The PDK used here is IHP SG13G2 with a modified .lib file: the timing, capacitance and power values were changed, while the .lef, .gds and wire RC files are unchanged. All results below are for the modified .lib, and differ from what the original PDK gives.

### src/rtl/mem_bus_arbiter.sv
// mem_bus_arbiter
// Shares one external memory port between the I-side (port 0) and D-side
// (port 1) miss controllers. An owner keeps the bus for its whole
// transaction; owners alternate round-robin with a quiet GAP cycle between
// them. A watchdog frees the bus if memory stops acknowledging.
//
// Ports:
//   clk, rst                   clock, synchronous active-high reset
//   mN_addr/re/wr/wdata        requester N address, level requests, write data
//   mN_rdata/ack               read data and ack routed back to requester N
//   mem_addr/re/wr/wdata       external memory request (zero when not owned)
//   mem_rdata/ack              external memory response
//   grant                      registered one-hot owner (bit0 = port 0)
//   timeout_err                one-cycle pulse when the watchdog fires
module mem_bus_arbiter #(
    parameter int unsigned WORD_SIZE      = 32,
    parameter int unsigned TIMEOUT_CYCLES = 255,
    parameter int unsigned CTR_BITS       = 8
) (
    input  logic                 clk,
    input  logic                 rst,

    input  logic [31:0]          m0_addr,
    input  logic                 m0_re,
    input  logic                 m0_wr,
    input  logic [WORD_SIZE-1:0] m0_wdata,
    output logic [WORD_SIZE-1:0] m0_rdata,
    output logic                 m0_ack,

    input  logic [31:0]          m1_addr,
    input  logic                 m1_re,
    input  logic                 m1_wr,
    input  logic [WORD_SIZE-1:0] m1_wdata,
    output logic [WORD_SIZE-1:0] m1_rdata,
    output logic                 m1_ack,

    output logic [31:0]          mem_addr,
    output logic                 mem_re,
    output logic                 mem_wr,
    output logic [WORD_SIZE-1:0] mem_wdata,
    input  logic [WORD_SIZE-1:0] mem_rdata,
    input  logic                 mem_ack,

    output logic [1:0]           grant,
    output logic                 timeout_err
);

    localparam int unsigned ADDR_W = 32;

    typedef enum logic [1:0] {
        IDLE  = 2'd0,
        BUSY0 = 2'd1,
        BUSY1 = 2'd2,
        GAP   = 2'd3
    } state_t;

    state_t              state_q, state_d;
    logic                last_q, last_d;
    logic [CTR_BITS-1:0] wdog_q, wdog_d;
    logic [1:0]          grant_q, grant_d;
    logic                timeout_err_q, timeout_err_d;

    logic req0;
    logic req1;
    logic own_req;

    assign req0 = m0_re | m0_wr;
    assign req1 = m1_re | m1_wr;

    // State, round-robin pointer, watchdog and registered outputs
    always_ff @(posedge clk) begin
        if (rst) begin
            state_q       <= IDLE;
            last_q        <= 1'b1;
            wdog_q        <= '0;
            grant_q       <= 2'b00;
            timeout_err_q <= 1'b0;
        end else begin
            state_q       <= state_d;
            last_q        <= last_d;
            wdog_q        <= wdog_d;
            grant_q       <= grant_d;
            timeout_err_q <= timeout_err_d;
        end
    end

    // Arbitration, release and watchdog next-state logic
    always_comb begin
        state_d       = state_q;
        last_d        = last_q;
        wdog_d        = wdog_q;
        timeout_err_d = 1'b0;
        own_req       = 1'b0;

        case (state_q)
            IDLE: begin
                // Counter is held at zero so every BUSY entry starts fresh
                wdog_d = '0;
                if (req0 && req1) begin
                    // Tie: the port that did not own last time wins
                    if (last_q) begin
                        state_d = BUSY0;
                        last_d  = 1'b0;
                    end else begin
                        state_d = BUSY1;
                        last_d  = 1'b1;
                    end
                end else if (req0) begin
                    state_d = BUSY0;
                    last_d  = 1'b0;
                end else if (req1) begin
                    state_d = BUSY1;
                    last_d  = 1'b1;
                end
            end

            BUSY0, BUSY1: begin
                own_req = (state_q == BUSY0) ? req0 : req1;
                if (!own_req) begin
                    state_d = GAP;
                    wdog_d  = '0;
                end else if (mem_ack) begin
                    wdog_d = '0;
                end else if (wdog_q == CTR_BITS'(TIMEOUT_CYCLES)) begin
                    // Memory went silent: drop the owner, flag it during GAP
                    state_d       = GAP;
                    wdog_d        = '0;
                    timeout_err_d = 1'b1;
                end else begin
                    wdog_d = wdog_q + CTR_BITS'(1);
                end
            end

            GAP: begin
                state_d = IDLE;
            end

            default: begin
                state_d = IDLE;
            end
        endcase

        grant_d = {(state_d == BUSY1), (state_d == BUSY0)};
    end

    // Bus routing from the registered owner; everything is zero when unowned
    always_comb begin
        mem_addr  = '0;
        mem_wdata = '0;
        mem_re    = 1'b0;
        mem_wr    = 1'b0;
        m0_ack    = 1'b0;
        m0_rdata  = '0;
        m1_ack    = 1'b0;
        m1_rdata  = '0;

        case (state_q)
            BUSY0: begin
                mem_addr  = ADDR_W'(m0_addr);
                mem_wdata = m0_wdata;
                mem_wr    = m0_wr;
                mem_re    = m0_re & ~m0_wr;
                m0_ack    = mem_ack;
                m0_rdata  = mem_rdata;
            end
            BUSY1: begin
                mem_addr  = ADDR_W'(m1_addr);
                mem_wdata = m1_wdata;
                mem_wr    = m1_wr;
                mem_re    = m1_re & ~m1_wr;
                m1_ack    = mem_ack;
                m1_rdata  = mem_rdata;
            end
            default: begin
            end
        endcase
    end

    assign grant       = grant_q;
    assign timeout_err = timeout_err_q;

endmodule

### config.mk
export PLATFORM = ihp-sg13g2
export DESIGN_NAME = mem_bus_arbiter
export DESIGN_NICKNAME = d
export VERILOG_FILES = /design/src/rtl/mem_bus_arbiter.sv
export SDC_FILE = /design/constraint.sdc
export NUM_CORES = 1
export LEC_CHECK = 0
export BUFFER_PORTS_ARGS = -buffer_cell sg13g2_buf_4
export CAP_MARGIN = 20
export CORE_MARGIN = 30
export CORE_UTILIZATION = 35
export DETAILED_ROUTE_END_ITERATION = 10
export GPL_TIMING_DRIVEN = 0
export LIB_FILES = /design/modified/sg13g2_stdcell_typ_1p20V_25C.lib
export PLACE_DENSITY_LB_ADDON = 0.2
export SLEW_MARGIN = 20
export SYNTH_ARGS = -nofsm -noshare
export SYNTH_HDL_FRONTEND = slang
export SYNTH_SLANG_ARGS = --single-unit
### constraint.sdc
create_clock -name clk -period 4.5 [get_ports clk]
set_input_delay 0.9 -clock clk [delete_from_list [all_inputs] [get_ports clk]]
set_output_delay 0.9 -clock clk [all_outputs]
set_load 0.1 [all_outputs]
### ihp-sg13g2_excerpts/config.mk
# From ihp-sg13g2/config.mk (excerpt)
# A value set with ?= is a default, which the design's own settings replace.
export DONT_USE_CELLS += \
sg13g2_lgcp_1 \
sg13g2_sighold \
sg13g2_slgcp_1 \
sg13g2_dfrbp_2
export IO_PLACER_V ?= Metal2
export IO_PLACER_H ?= Metal3
export CORE_MARGIN ?= 17.5
export PLACE_DENSITY ?= 0.65
export MIN_ROUTING_LAYER    ?= Metal2
export MAX_ROUTING_LAYER    ?= Metal5
### ihp-sg13g2_excerpts/tech.lef
# From ihp-sg13g2/lef/sg13g2_tech.lef (excerpt)
LAYER Metal2
  TYPE ROUTING ;
  DIRECTION VERTICAL ;
  PITCH 0.48 ;
  WIDTH 0.20 ;
END Metal2
LAYER Metal3
  TYPE ROUTING ;
  DIRECTION HORIZONTAL ;
  PITCH 0.42 ;
  WIDTH 0.20 ;
END Metal3
LAYER Metal4
  TYPE ROUTING ;
  DIRECTION VERTICAL ;
  PITCH 0.48 ;
  WIDTH 0.20 ;
END Metal4
LAYER Metal5
  TYPE ROUTING ;
  DIRECTION HORIZONTAL ;
  PITCH 0.42 ;
  WIDTH 0.20 ;
END Metal5
# From ihp-sg13g2/lef/sg13g2_stdcell.lef (excerpt)
SITE CoreSite
  CLASS CORE ;
  SIZE 0.48 BY 3.78 ;
END CoreSite
### ihp-sg13g2_excerpts/setRC.tcl
# From ihp-sg13g2/setRC.tcl (excerpt)
# kohm/um and pF/um, for estimates until the routed wires are extracted.
set_layer_rc -layer Metal2 -resistance 2.53519E-03 -capacitance 1.69121E-04
set_layer_rc -layer Metal3 -resistance 1.54329E-03 -capacitance 1.82832E-04
set_layer_rc -layer Metal4 -resistance 6.31424E-04 -capacitance 1.66454E-04
set_layer_rc -layer Metal5 -resistance 6.84051E-04 -capacitance 8.57431E-05
set_wire_rc -signal -resistance 2.07259E-03 -capacitance 1.73072E-04
set_wire_rc -clock -resistance 2.48603E-03 -capacitance 1.44812E-04
### ihp-sg13g2_excerpts/modified/cells.lib
/* modified .lib (not the original values) */
/* Excerpt of the modified library that the flow read. It holds, for a selection of cell families,
   the type with the most instances after synthesis of run 1. Some cells of the worst setup path
   after layout of run 1 are included. Delay tables are given for some arcs of that path, cut to the
   rows and columns near its slews and loads. Further tables are examples, with their first few
   index points only. Everything else is left out. */
/* /design/modified/sg13g2_stdcell_typ_1p20V_25C.lib (modified) */
library (sg13g2_stdcell_typ_1p20V_25C) {
  delay_model : table_lookup;
  capacitive_load_unit (1,pf);
  leakage_power_unit : "1pW";
  time_unit : "1ns";
  voltage_unit : "1V";
  nom_voltage : 1.2;
  power_lut_template (POWER_7x7ds1) {
    variable_1 : input_transition_time;
    variable_2 : total_output_net_capacitance;
  }
  lu_table_template (TIMING_DELAY_7x7ds1) {
    variable_1 : input_net_transition;
    variable_2 : total_output_net_capacitance;
  }
  power_lut_template (passive_POWER_7x1ds1) {
    variable_1 : input_transition_time;
  }
  cell (sg13g2_a22oi_1) {
    area : 10.8486;
    cell_leakage_power : 205.52;
    pin (Y) {
      direction : "output";
      function : "!((A1*A2)+(B1*B2))";
      timing () {
        related_pin : "A1";
        timing_sense : negative_unate;
        timing_type : combinational;
        cell_rise (TIMING_DELAY_7x7ds1) {
          index_1 ("0.0186, 0.0966");
          index_2 ("0.001, 0.0234, 0.039");
          values ( \
            "0.0924688, 0.31729, 0.471517", \
            "0.140268, 0.374244, 0.529108" \
          );
        }
      }
      internal_power () {
        related_pin : "B2";
        rise_power (POWER_7x7ds1) {
          index_1 ("0.0186, 0.0966, 0.174");
          index_2 ("0.001, 0.0234, 0.039");
          values ( \
            "0.00476068, 0.00521022, 0.00518852", \
            "0.0042735, 0.00479423, 0.00490538", \
            "0.00436992, 0.00475852, 0.00474282" \
          );
        }
      }
    }
    pin (A1) {
      direction : "input";
      capacitance : 0.0030105;
    }
    pin (A2) {
      direction : "input";
      capacitance : 0.00300282;
    }
    pin (B1) {
      direction : "input";
      capacitance : 0.00294673;
    }
    pin (B2) {
      direction : "input";
      capacitance : 0.00292493;
    }
  }
  cell (sg13g2_and2_1) {
    area : 9.072;
    cell_leakage_power : 115.592;
    pin (X) {
      direction : "output";
      function : "(A*B)";
      timing () {
        related_pin : "B";
        timing_sense : positive_unate;
        timing_type : combinational;
        cell_rise (TIMING_DELAY_7x7ds1) {
          index_1 ("0.174, 0.3294, 0.6408");
          index_2 ("0.001, 0.0234");
          values ( \
            "0.130232, 0.205311", \
            "0.16246, 0.240215", \
            "0.206589, 0.292545" \
          );
        }
      }
      internal_power () {
        related_pin : "B";
        rise_power (POWER_7x7ds1) {
          index_1 ("0.0186, 0.0966, 0.174");
          index_2 ("0.001, 0.0234, 0.039");
          values ( \
            "0.00945607, 0.0099431, 0.00994595", \
            "0.00915774, 0.00959372, 0.00971029", \
            "0.00910339, 0.00946682, 0.00950889" \
          );
        }
      }
    }
    pin (A) {
      direction : "input";
      capacitance : 0.00231373;
    }
    pin (B) {
      direction : "input";
      capacitance : 0.00230787;
    }
  }
  cell (sg13g2_buf_1) {
    area : 7.2576;
    cell_leakage_power : 88.2536;
    pin (X) {
      direction : "output";
      function : "A";
    }
    pin (A) {
      direction : "input";
      capacitance : 0.00181071;
    }
  }
  cell (sg13g2_buf_2) {
    area : 9.072;
    pin (X) {
      direction : "output";
      function : "A";
      timing () {
        related_pin : "A";
        timing_sense : positive_unate;
        timing_type : combinational;
        cell_rise (TIMING_DELAY_7x7ds1) {
          index_1 ("0.0186, 0.0966, 0.174, 0.3294");
          index_2 ("0.001, 0.0468");
          values ( \
            "0.081299, 0.182993", \
            "0.135587, 0.238848", \
            "0.170713, 0.276122", \
            "0.221548, 0.33309" \
          );
        }
      }
    }
    pin (A) {
      direction : "input";
      capacitance : 0.00209541;
    }
  }
  cell (sg13g2_buf_4) {
    area : 14.5152;
    pin (X) {
      direction : "output";
      function : "A";
      timing () {
        related_pin : "A";
        timing_sense : positive_unate;
        timing_type : combinational;
        cell_rise (TIMING_DELAY_7x7ds1) {
          index_1 ("0.0186, 0.0966, 0.174");
          index_2 ("0.001, 0.0936, 0.156");
          values ( \
            "0.102751, 0.212384, 0.276216", \
            "0.163215, 0.274563, 0.338063", \
            "0.206, 0.320934, 0.384189" \
          );
        }
      }
    }
    pin (A) {
      direction : "input";
      capacitance : 0.00296172;
    }
  }
  cell (sg13g2_dfrbpq_1) {
    area : 48.9888;
    cell_leakage_power : 837.246;
    pin (Q) {
      direction : "output";
      function : "IQ";
      timing () {
        related_pin : "CLK";
        timing_sense : non_unate;
        timing_type : rising_edge;
        cell_rise (TIMING_DELAY_7x7ds1) {
          index_1 ("0.0186, 0.0966");
          index_2 ("0.001, 0.0234");
          values ( \
            "0.186011, 0.263652", \
            "0.230721, 0.309045" \
          );
        }
      }
    }
    pin (CLK) {
      direction : "input";
      capacitance : 0.00240962;
      internal_power () {
        rise_power (passive_POWER_7x1ds1) {
          index_1 ("0.0186, 0.0966, 0.174");
          values ( \
            "0.0171225, 0.0165238, 0.0165647" \
          );
        }
      }
    }
    pin (D) {
      direction : "input";
      capacitance : 0.00123507;
    }
    pin (RESET_B) {
      direction : "input";
      capacitance : 0.00442539;
    }
    ff (IQ,IQN) {
      clear : "RESET_B'";
      clocked_on : "CLK";
      next_state : "D";
    }
  }
  cell (sg13g2_inv_1) {
    area : 5.4432;
    cell_leakage_power : 105.215;
    pin (Y) {
      direction : "output";
      function : "!(A)";
      timing () {
        related_pin : "A";
        timing_sense : negative_unate;
        timing_type : combinational;
        cell_rise (TIMING_DELAY_7x7ds1) {
          index_1 ("0.0186, 0.0966");
          index_2 ("0.001, 0.0234");
          values ( \
            "0.0191252, 0.0789541", \
            "0.0370451, 0.118462" \
          );
        }
      }
    }
    pin (A) {
      direction : "input";
      capacitance : 0.00338359;
    }
  }
  cell (sg13g2_mux2_1) {
    area : 18.144;
    cell_leakage_power : 349.801;
    pin (X) {
      direction : "output";
      function : "(!S*A0)+(S*A1)";
      timing () {
        related_pin : "A0";
        timing_sense : positive_unate;
        timing_type : combinational;
        cell_rise (TIMING_DELAY_7x7ds1) {
          index_1 ("0.0186, 0.0966, 0.174");
          index_2 ("0.001, 0.0234");
          values ( \
            "0.0847611, 0.160528", \
            "0.122863, 0.198986", \
            "0.14879, 0.225872" \
          );
        }
      }
    }
    pin (A0) {
      direction : "input";
      capacitance : 0.00228005;
    }
    pin (A1) {
      direction : "input";
      capacitance : 0.00236538;
    }
    pin (S) {
      direction : "input";
      capacitance : 0.00414125;
    }
  }
  cell (sg13g2_nand2_1) {
    area : 7.2576;
    cell_leakage_power : 123.493;
    pin (Y) {
      direction : "output";
      function : "!(A*B)";
      timing () {
        related_pin : "A";
        timing_sense : negative_unate;
        timing_type : combinational;
        cell_rise (TIMING_DELAY_7x7ds1) {
          index_1 ("0.0186, 0.0966, 0.174");
          index_2 ("0.001, 0.0234, 0.039");
          values ( \
            "0.0263529, 0.100758, 0.150911", \
            "0.0506985, 0.150235, 0.202178", \
            "0.062848, 0.189437, 0.247583" \
          );
        }
      }
    }
    pin (A) {
      direction : "input";
      capacitance : 0.00300137;
    }
    pin (B) {
      direction : "input";
      capacitance : 0.00309724;
    }
  }
  cell (sg13g2_nor2b_1) {
    area : 9.072;
    pin (Y) {
      direction : "output";
      function : "!(A+!B_N)";
      timing () {
        related_pin : "B_N";
        timing_sense : positive_unate;
        timing_type : combinational;
        cell_rise (TIMING_DELAY_7x7ds1) {
          index_1 ("0.174, 0.3294");
          index_2 ("0.001, 0.0234, 0.039");
          values ( \
            "0.173975, 0.354455, 0.477807", \
            "0.215994, 0.397564, 0.521204" \
          );
        }
      }
    }
    pin (A) {
      direction : "input";
      capacitance : 0.00312812;
    }
    pin (B_N) {
      direction : "input";
      capacitance : 0.00242455;
    }
  }
  cell (sg13g2_nor3_1) {
    area : 9.072;
    cell_leakage_power : 84.6248;
    pin (Y) {
      direction : "output";
      function : "!(A+B+C)";
    }
    pin (A) {
      direction : "input";
      capacitance : 0.00322175;
    }
    pin (B) {
      direction : "input";
      capacitance : 0.00323382;
    }
    pin (C) {
      direction : "input";
      capacitance : 0.00310167;
    }
  }
  cell (sg13g2_o21ai_1) {
    area : 9.072;
    cell_leakage_power : 117.775;
    pin (Y) {
      direction : "output";
      function : "!((A1+A2)*B1)";
      timing () {
        related_pin : "A1";
        timing_sense : negative_unate;
        timing_type : combinational;
        cell_rise (TIMING_DELAY_7x7ds1) {
          index_1 ("0.0186, 0.0966");
          index_2 ("0.001, 0.0234, 0.039");
          values ( \
            "0.112962, 0.37793, 0.559363", \
            "0.161139, 0.432694, 0.614606" \
          );
        }
      }
    }
    pin (A1) {
      direction : "input";
      capacitance : 0.00343898;
    }
    pin (A2) {
      direction : "input";
      capacitance : 0.00340741;
    }
    pin (B1) {
      direction : "input";
      capacitance : 0.00327382;
    }
  }
  cell (sg13g2_or3_1) {
    area : 12.7008;
    cell_leakage_power : 136.554;
    pin (X) {
      direction : "output";
      function : "(A+B+C)";
      timing () {
        related_pin : "A";
        timing_sense : positive_unate;
        timing_type : combinational;
        cell_rise (TIMING_DELAY_7x7ds1) {
          index_1 ("0.0186, 0.0966");
          index_2 ("0.001, 0.0234, 0.039");
          values ( \
            "0.0884423, 0.18111, 0.240993", \
            "0.144456, 0.237663, 0.297491" \
          );
        }
      }
    }
    pin (A) {
      direction : "input";
      capacitance : 0.0020235;
    }
    pin (B) {
      direction : "input";
      capacitance : 0.00197155;
    }
    pin (C) {
      direction : "input";
      capacitance : 0.0018744;
    }
  }
  cell (sg13g2_tiehi) {
    area : 7.2576;
    cell_leakage_power : 97.551;
    pin (L_HI) {
      direction : "output";
      function : "1";
    }
  }
  cell (sg13g2_xnor2_1) {
    area : 14.5152;
    cell_leakage_power : 301.889;
    pin (Y) {
      direction : "output";
      function : "!(A^B)";
      timing () {
        related_pin : "A";
        timing_sense : non_unate;
        timing_type : combinational;
        cell_rise (TIMING_DELAY_7x7ds1) {
          index_1 ("0.0186, 0.0966");
          index_2 ("0.001, 0.0234");
          values ( \
            "0.0902975, 0.309449", \
            "0.136017, 0.362848" \
          );
        }
      }
    }
    pin (A) {
      direction : "input";
      capacitance : 0.00511583;
    }
    pin (B) {
      direction : "input";
      capacitance : 0.00463036;
    }
  }
}
The following results are with the modified .lib, not the original.
Cells and area after synthesis of run 1, for the excerpt's cell types.
Cells by type: inv_1 (count 70, area of all instances 381.0 sq um); a22oi_1 (count 68, area of all instances 737.7 sq um); and2_1 (count 67, area of all instances 607.8 sq um); dfrbpq_1 (count 14, area of all instances 685.8 sq um); buf_1 (count 14, area of all instances 101.6 sq um); buf_2 (count 11, area of all instances 99.8 sq um); nor3_1 (count 10, area of all instances 90.7 sq um); nand2_1 (count 10, area of all instances 72.6 sq um); o21ai_1 (count 6, area of all instances 54.4 sq um); xnor2_1 (count 4, area of all instances 58.1 sq um); or3_1 (count 3, area of all instances 38.1 sq um); nor2b_1 (count 3, area of all instances 27.2 sq um); mux2_1 (count 1, area of all instances 18.1 sq um); tiehi (count 1, area of all instances 7.3 sq um); types not in the excerpt (15) (count 33, area of all instances 375.6 sq um); total (count 315, area of all instances 3355.9 sq um).

Worst setup path after layout of run 1, arc by arc. With extracted wires. A load is pins plus wire; the timer also models wire resistance, so a delay can differ from the table's value at that load.

Path type: flip-flop to output port. Launch clock arrival: 0.2569 ns.

Arcs: dfrbpq_1 (arc CLK -> Q, edge in and out rise -> rise, input wire delay 0.0000 ns, slew at the input 0.0672 ns, fanout 1, load capacitance 0.0051 pF, cell delay 0.2281 ns, output arrival 0.4850 ns); buf_2 (arc A -> X, edge in and out rise -> rise, input wire delay 0.0000 ns, slew at the input 0.0378 ns, fanout 2, load capacitance 0.0087 pF, cell delay 0.1119 ns, output arrival 0.5969 ns); buf_1 (arc A -> X, edge in and out rise -> rise, input wire delay 0.0001 ns, slew at the input 0.0431 ns, fanout 8, load capacitance 0.0356 pF, cell delay 0.2318 ns, output arrival 0.8288 ns); nor2b_1 (arc B_N -> Y, edge in and out rise -> rise, input wire delay 0.0005 ns, slew at the input 0.2182 ns, fanout 2, load capacitance 0.0070 pF, cell delay 0.2347 ns, output arrival 1.0640 ns); buf_2 (arc A -> X, edge in and out rise -> rise, input wire delay 0.0000 ns, slew at the input 0.1338 ns, fanout 3, load capacitance 0.0154 pF, cell delay 0.1852 ns, output arrival 1.2492 ns); buf_1 (arc A -> X, edge in and out rise -> rise, input wire delay 0.0002 ns, slew at the input 0.0659 ns, fanout 8, load capacitance 0.0352 pF, cell delay 0.2446 ns, output arrival 1.4940 ns); buf_2 (arc A -> X, edge in and out rise -> rise, input wire delay 0.0002 ns, slew at the input 0.2161 ns, fanout 3, load capacitance 0.0179 pF, cell delay 0.2240 ns, output arrival 1.7182 ns); buf_1 (arc A -> X, edge in and out rise -> rise, input wire delay 0.0002 ns, slew at the input 0.0766 ns, fanout 8, load capacitance 0.0468 pF, cell delay 0.2973 ns, output arrival 2.0157 ns); buf_2 (arc A -> X, edge in and out rise -> rise, input wire delay 0.0005 ns, slew at the input 0.2833 ns, fanout 3, load capacitance 0.0098 pF, cell delay 0.2276 ns, output arrival 2.2437 ns); buf_1 (arc A -> X, edge in and out rise -> rise, input wire delay 0.0001 ns, slew at the input 0.0609 ns, fanout 8, load capacitance 0.0281 pF, cell delay 0.2125 ns, output arrival 2.4563 ns); and2_1 (arc B -> X, edge in and out rise -> rise, input wire delay 0.0003 ns, slew at the input 0.1746 ns, fanout 1, load capacitance 0.0049 pF, cell delay 0.1434 ns, output arrival 2.6000 ns); buf_4 (arc A -> X, edge in and out rise -> rise, input wire delay 0.0000 ns, slew at the input 0.0384 ns, fanout 1, load capacitance 0.1058 pF, cell delay 0.2396 ns, output arrival 2.8397 ns).

Data arrival time: 2.8414 ns. Required time: 3.6000 ns. Path slack: 0.7586 ns.

The following results are with the modified .lib, not the original.
==> results of run 1 <==
-- state kept, by name, summed over array words and instances (netlist names) --
register	count
last_q	1
state_q	2
grant	2
wdog_q	8
timeout_err	1
-- Yosys cell counts (all sizes together) --
master | instances | area share [%]
nor4 | 4 | 1.3
nor2 | 6 | 1.3
nor3 | 10 | 2.7
xor2 | 2 | 0.87
mux2 | 1 | 0.54
or4 | 1 | 0.43
nand2b | 2 | 0.54
xnor2 | 4 | 1.7
nand2 | 10 | 2.2
nor2b | 3 | 0.81
a21o | 1 | 0.38
nand3b | 2 | 0.76
nand4 | 2 | 0.65
nand3 | 1 | 0.27
a221oi | 1 | 0.43
tiehi | 1 | 0.22
and2 | 67 | 18
o21ai | 6 | 1.6
or2 | 3 | 0.92
inv | 70 | 11
and3 | 1 | 0.38
a21oi | 6 | 1.6
buf | 26 | 7.4
dfrbpq | 14 | 20
or3 | 3 | 1.1
a22oi | 68 | 22
-- worst reg2reg max path: cells and delay by family (launching register included) --
family,cells,stage delay [ns]
compound gates,2,0.62
buf+inv,2,0.31
flops,1,0.25
simple gates,2,0.50
-- area by class of cell --
class | count | area share, %
buffer | 26 | 3.07
clock buffer | 3 | 0.541
multi-input combinational | 204 | 25.3
tie | 14 | 1.26
inverter | 70 | 4.74
sequential | 14 | 8.52
timing repair buffer | 326 | 56.6
-- logic make-up after synthesis --
logic type,count (synthesis),synth area share (%)
simple gates,115,31.5
buf+inv,96,18.7
compound gates,82,26.0
flops,14,20.4
xor+xnor,6,2.60
mux,1,0.541
other cells,1,0.216
-- routing by layer --
layer / share of wire, % / track usage [%] / vias up
Metal5: 0.019 / 0 / -
Metal3: 42 / 21.1 / 193
Metal1: - / - / 1722
Metal4: 6.5 / 1.00 / 4
Metal2: 52 / 36.2 / 1736
-- report_power, final --
group	internal [mW]	switching [mW]	total, mW
clock network	0.0393	0.0242	0.0635
registers	0.271	0.00253	0.273
logic	0.431	0.640	1.07
total	0.741	0.666	1.41
-- worst max path at each step --
stage                                     start  slack, ns            to  cells past startpoint
final                     state_q[0]$_SDFF_PP0_       0.76  m0_rdata[24]                     11
after global routing      state_q[0]$_SDFF_PP0_       0.53  m0_rdata[23]                     11
after CTS                 state_q[0]$_SDFF_PP0_       0.75  m0_rdata[30]                     11
after detailed placement  state_q[0]$_SDFF_PP0_       1.06  m0_rdata[30]                     11
after global placement    state_q[1]$_SDFF_PP0_       1.88        mem_re                      7
after floorplan                           m0_wr       1.35        mem_re                      2
==> results.json, run 1 <==
{
  "outcome": "finished clean",
  "worstMarginPinSlew_ns": 0.446,
  "core-area_um2": 9210,
  "period_share_pct": 83.1,
  "cts_setup_buffers": 0,
  "ys_seq_area_share_pct": 20.4,
  "ys_ff_latch": 14,
  "synth_warnings": 1,
  "htreeDepth": 1,
  "hold_end": "last_q$_SDFFE_PP1P_",
  "startpoint_type": "flop",
  "fin_area_um2": 8050,
  "clk_path_buf_depth": 2,
  "critPathBufInv": 9,
  "r2r_setup_slack_ns": 2.64,
  "dpl.cell_count": 654,
  "path_cells": "buf_2 -> buf_1 -> nor2b_1 -> buf_2 -> buf_1 -> buf_2 -> buf_1 -> buf_2 -> buf_1 -> and2_1 -> buf_4",
  "fin_util_pct": 87.4,
  "hold_viol": 0,
  "hp-start": "last_q$_SDFFE_PP1P_",
  "die_w_um": 158,
  "tns_ns": 0,
  "drc": 0,
  "final_nets": 826,
  "crit_fanout": 8,
  "tap_cells": 0,
  "r2r_cells": 6,
  "area_growth_pct": 140,
  "start_util_pct": 36.5,
  "path_class": "reg -> out",
  "multi_input_area_um2": 2040,
  "wl_metal3_mm": 11.0,
  "fillerInstances": 329,
  "overflow": 0,
  "wl_metal2_mm": 13.5,
  "clock_skew_ns": 0.00315,
  "netlist_area_um2": 3360,
  "postCtsHoldBufs": 0,
  "leakage_nw": 190,
  "drive_above_1_share_pct": 48.4,
  "vdd_drop_max_mv": 1.62,
  "required_ns": 3.60,
  "slowest_stage": "buf_1",
  "wire_per_inst_um": 39.9,
  "fmax_mhz": 267,
  "hpwl_mm": 24.5,
  "via_per_inst": 5.56,
  "cts_tree": "built",
  "endpoint_kind": "output pin",
  "grt_antenna_before_repair": 0,
  "mostFrequentLayoutCells": "buf_4, inv_1, a22oi_1",
  "timing.slew.headroom_pct": 82.2,
  "drtAntennaViolNets": 0,
  "hold_class": "reg -> reg",
  "firstDrtPassIters": 5,
  "track_usage_pct": 14.1,
  "dieHeight_um": 158,
  "fin_cells": 657,
  "cp_top_family": "buffers and inverters",
  "cap_violations": 0,
  "clk_latency_ns": 0.26,
  "final_max_slew_viol_count": 0,
  "drv_fanout": 0,
  "ios": 302,
  "first_global_vias": 3618,
  "syn_avg_cell_area_um2": 10.7,
  "rsz0062_at_grt": "false",
  "wl_metal4_mm": 1.71,
  "n_antenna_cell": 0,
  "grt_max_degree": 9,
  "finalSetupViolCount": 0,
  "die-area_um2": 24900,
  "ys_types": 29,
  "layout_commonest_cell": "buf_4",
  "cp.arrival_ns": 2.84,
  "drt_iter0_drc": 333,
  "core.rowCount": 25,
  "clkTransAtPathRegs_ns": 0.07,
  "cts_inserted_buffers": 3,
  "worst_slack_ns": 0.759,
  "cts_sinks": 14,
  "placed_cell_area_um2": 8000,
  "holdPathStages": 2,
  "seq_area_um2": 686,
  "routed-via-count": 3655,
  "post-route-min-period_ns": 3.74,
  "cts.repair.resized": 0,
  "io_buffers": 301,
  "r2r_end": "grant[1]$_SDFF_PP0_",
  "cp_slowest_stage_delay_ns": 0.30,
  "gp_congestion": 0.710,
  "cts_root_buf": "buf_4",
  "drt-total-wl_mm": 26.2,
  "total_power_mw": 1.41,
  "r2r_start": "state_q[1]$_SDFF_PP0_",
  "fin_hold_ws_ns": 0.472,
  "p_per_area_nw_per_um2": 175,
  "dp_slack_ns": 1.06,
  "grt_pass1_wl_mm": 34.8,
  "syn-instance-count": 315
}
Note: power is estimated with default switching activity, not from simulation.
==> inputs of run 2 (changes only) <==
--- a/config.mk
+++ b/config.mk
@@ -8,7 +8,7 @@
 export BUFFER_PORTS_ARGS = -buffer_cell sg13g2_buf_4
 export CAP_MARGIN = 20
 export CORE_MARGIN = 30
-export CORE_UTILIZATION = 35
+export CORE_UTILIZATION = 34
 export DETAILED_ROUTE_END_ITERATION = 10
 export GPL_TIMING_DRIVEN = 0
 export LIB_FILES = /design/modified/sg13g2_stdcell_typ_1p20V_25C.lib
==> constraint.sdc (replaced) <==
create_clock -name clk -period 3.45 [get_ports clk]
set_input_delay 0.69 -clock clk [delete_from_list [all_inputs] [get_ports clk]]
set_output_delay 0.69 -clock clk [all_outputs]
set_load 0.1 [all_outputs]
The following results are with the modified .lib, not the original.
==> run 2 against run 1 <==
  * Largest cell class unchanged
  * Non-clock buffer count is the same
  * Sequential power is 30% higher
  * Hold slack got worse by 0.019 ns
  * Combinational power rose by 31%
  * Core utilization is 4.5 points lower
  * First-iteration DRC count up 12%
  * Final cell count unchanged
  * Sequential share of layout area hardly changed
  * Critical path depth unchanged
==> results.json, run 2 (synthesized netlist as in run 1, its figures left out) <==
{
  "grt_max_degree": 9,
  "clk_latency_ns": 0.26,
  "wl_metal4_mm": 1.96,
  "n_antenna_cell": 0,
  "multi_input_area_um2": 2040,
  "fmax_mhz": 307,
  "power.share.combinational_pct": 76.1,
  "period_share_pct": 94.4,
  "final_max_slew_viol_count": 0,
  "total_power_mw": 1.83,
  "die_w_um": 159,
  "wl_metal3_mm": 11.4,
  "r2r_start": "state_q[1]$_SDFF_PP0_",
  "wl_metal2_mm": 12.9,
  "cts_inserted_buffers": 3,
  "critPathLaunch": "state_q[0]$_SDFF_PP0_",
  "start_util_pct": 34.6,
  "clkTransAtPathRegs_ns": 0.07,
  "r2r_setup_slack_ns": 1.49,
  "fin_area_um2": 8050,
  "startpoint_type": "flop",
  "largest_reg_flops": 8,
  "seq_area_um2": 686,
  "wire_per_inst_um": 40.4,
  "io_buffers": 301,
  "seq_power_share_pct": 19.4,
  "switching_share_pct": 47.1,
  "dp_slack_ns": 0.233,
  "hold_class": "reg -> reg",
  "gp_congestion": 0.724,
  "path_class": "reg -> out",
  "drt-total-wl_mm": 26.5,
  "outcome": "finished clean",
  "fillerInstances": 360,
  "grt_pass1_wl_mm": 35.4,
  "ios": 302,
  "clk_path_buf_depth": 2,
  "area_growth_pct": 140,
  "post-route-min-period_ns": 3.26,
  "hpwl_mm": 24.8,
  "placed_cell_area_um2": 8000,
  "cap_violations": 0,
  "drc": 0,
  "hold_viol": 0,
  "drv_fanout": 0,
  "cp.arrival_ns": 2.57,
  "dieHeight_um": 159,
  "first_global_vias": 3606,
  "pwr-share-clk_pct": 4.5,
  "cts_tree": "built",
  "r2r_cells": 6,
  "worstMarginPinSlew_ns": 0.502,
  "intPower_mw": 0.969,
  "firstDrtPassIters": 4,
  "rsz0062_at_grt": "false",
  "fin_util_pct": 82.9,
  "layout_commonest_cell": "buf_4",
  "endpoint_kind": "output pin",
  "core.rowCount": 26,
  "grt_antenna_before_repair": 0,
  "core-area_um2": 9720,
  "p_sw_mw": 0.865,
  "finalSetupViolCount": 0,
  "p_per_area_nw_per_um2": 228,
  "drive_above_1_share_pct": 49.0,
  "cts_sinks": 14,
  "clock_skew_ns": 0.0106,
  "tns_ns": 0,
  "routed-via-count": 3669,
  "tap_cells": 0,
  "critPathCapture": "m0_rdata[23]",
  "vdd_drop_max_mv": 3.60,
  "r2r_end": "grant[1]$_SDFF_PP0_",
  "drtAntennaViolNets": 0,
  "mostFrequentLayoutCells": "buf_4, inv_1, a22oi_1",
  "htreeDepth": 1,
  "cts_root_buf": "buf_4",
  "via_per_inst": 5.58,
  "overflow": 0,
  "timing.slew.headroom_pct": 80.0,
  "final_nets": 826,
  "required_ns": 2.76,
  "largest_register": "wdog_q",
  "worst_slack_ns": 0.192,
  "crit_fanout": 8,
  "drt_iter0_drc": 374,
  "die-area_um2": 25400,
  "leakage_nw": 240,
  "track_usage_pct": 13.6
}
## run 2: changes by cell type in the layout (fill, tap and decap cells not counted)
cell   change
buf_1      -4
buf_2      +4
## run 2: stage by stage
step | instances | hold WS (ns)
after detailed placement | 654 | 0.427
final | 657 | 0.453
after floorplan | 328 | 0.395
after global routing | 657 | 0.504
after global placement | 629 | 0.421
after CTS | 657 | 0.455
## run 2: power groups by stage
| stage | clock network (mW) | logic [mW] | registers [mW] |
|---|---|---|---|
| global route | 0.0920 | 1.43 | 0.355 |
| global placement | 0 | 1.35 | 0.363 |
| floorplan | 0 | 0.807 | 0.373 |
| detailed placement | 0 | 1.39 | 0.363 |
| finish | 0.0826 | 1.40 | 0.356 |
| CTS | 0.0845 | 1.39 | 0.356 |
## run 2: worst min path at each step
| stage | startpoint | end | slack, ns | depth (start not counted) |
|---|---|---|---|---|
| floorplan | wdog_q[0]$_SDFFE_PP0P_ | wdog_q[0]$_SDFFE_PP0P_ | 0.40 | 2 |
| global placement | wdog_q[0]$_SDFFE_PP0P_ | wdog_q[0]$_SDFFE_PP0P_ | 0.42 | 2 |
| detailed placement | wdog_q[0]$_SDFFE_PP0P_ | wdog_q[0]$_SDFFE_PP0P_ | 0.43 | 2 |
| CTS | wdog_q[0]$_SDFFE_PP0P_ | wdog_q[0]$_SDFFE_PP0P_ | 0.46 | 2 |
| global route | wdog_q[0]$_SDFFE_PP0P_ | wdog_q[0]$_SDFFE_PP0P_ | 0.50 | 2 |
| finish | wdog_q[0]$_SDFFE_PP0P_ | wdog_q[0]$_SDFFE_PP0P_ | 0.45 | 2 |
## run 2: critical path, stage by stage (launching register included)
cell and delay, ns:
dfrbpq_1 0.23, buf_2 0.11, buf_1 0.23, nor2b_1 0.23, buf_2 0.19, buf_2 0.18
buf_2 0.18, buf_2 0.22, buf_2 0.19, buf_2 0.19, and2_1 0.13, buf_4 0.25
## run 2: per-layer routing
layer   up-vias  global-route usage, %  part of all wire (%)
Metal5        -                  0.520                   1.0
Metal4       10                   1.29                   7.4
Metal3      241                   20.5                    43
Metal2     1689                   33.5                    48
Metal1     1729                      -                     -
## run 2: layout make-up
cell class,instances,share of cell area (%)
Clock buffer,3,0.541
Sequential cell,14,8.52
Multi-Input combinational cell,204,25.3
Inverter,70,4.73
Buffer,26,3.06
Timing Repair Buffer,326,56.6
Tie cell,14,1.26
## run 2: timing repair
| action | 4_1_cts | 5_1_grt |
|---|---|---|
| hold endpoints to repair | 0 | 0 |
| setup buffers | 0 | 0 |
| hold buffers | 0 | 0 |
| endpoints found under the setup margin | 8 | 13 |
| resized for setup | 1 | 3 |
| pin swaps | 0 | 0 |
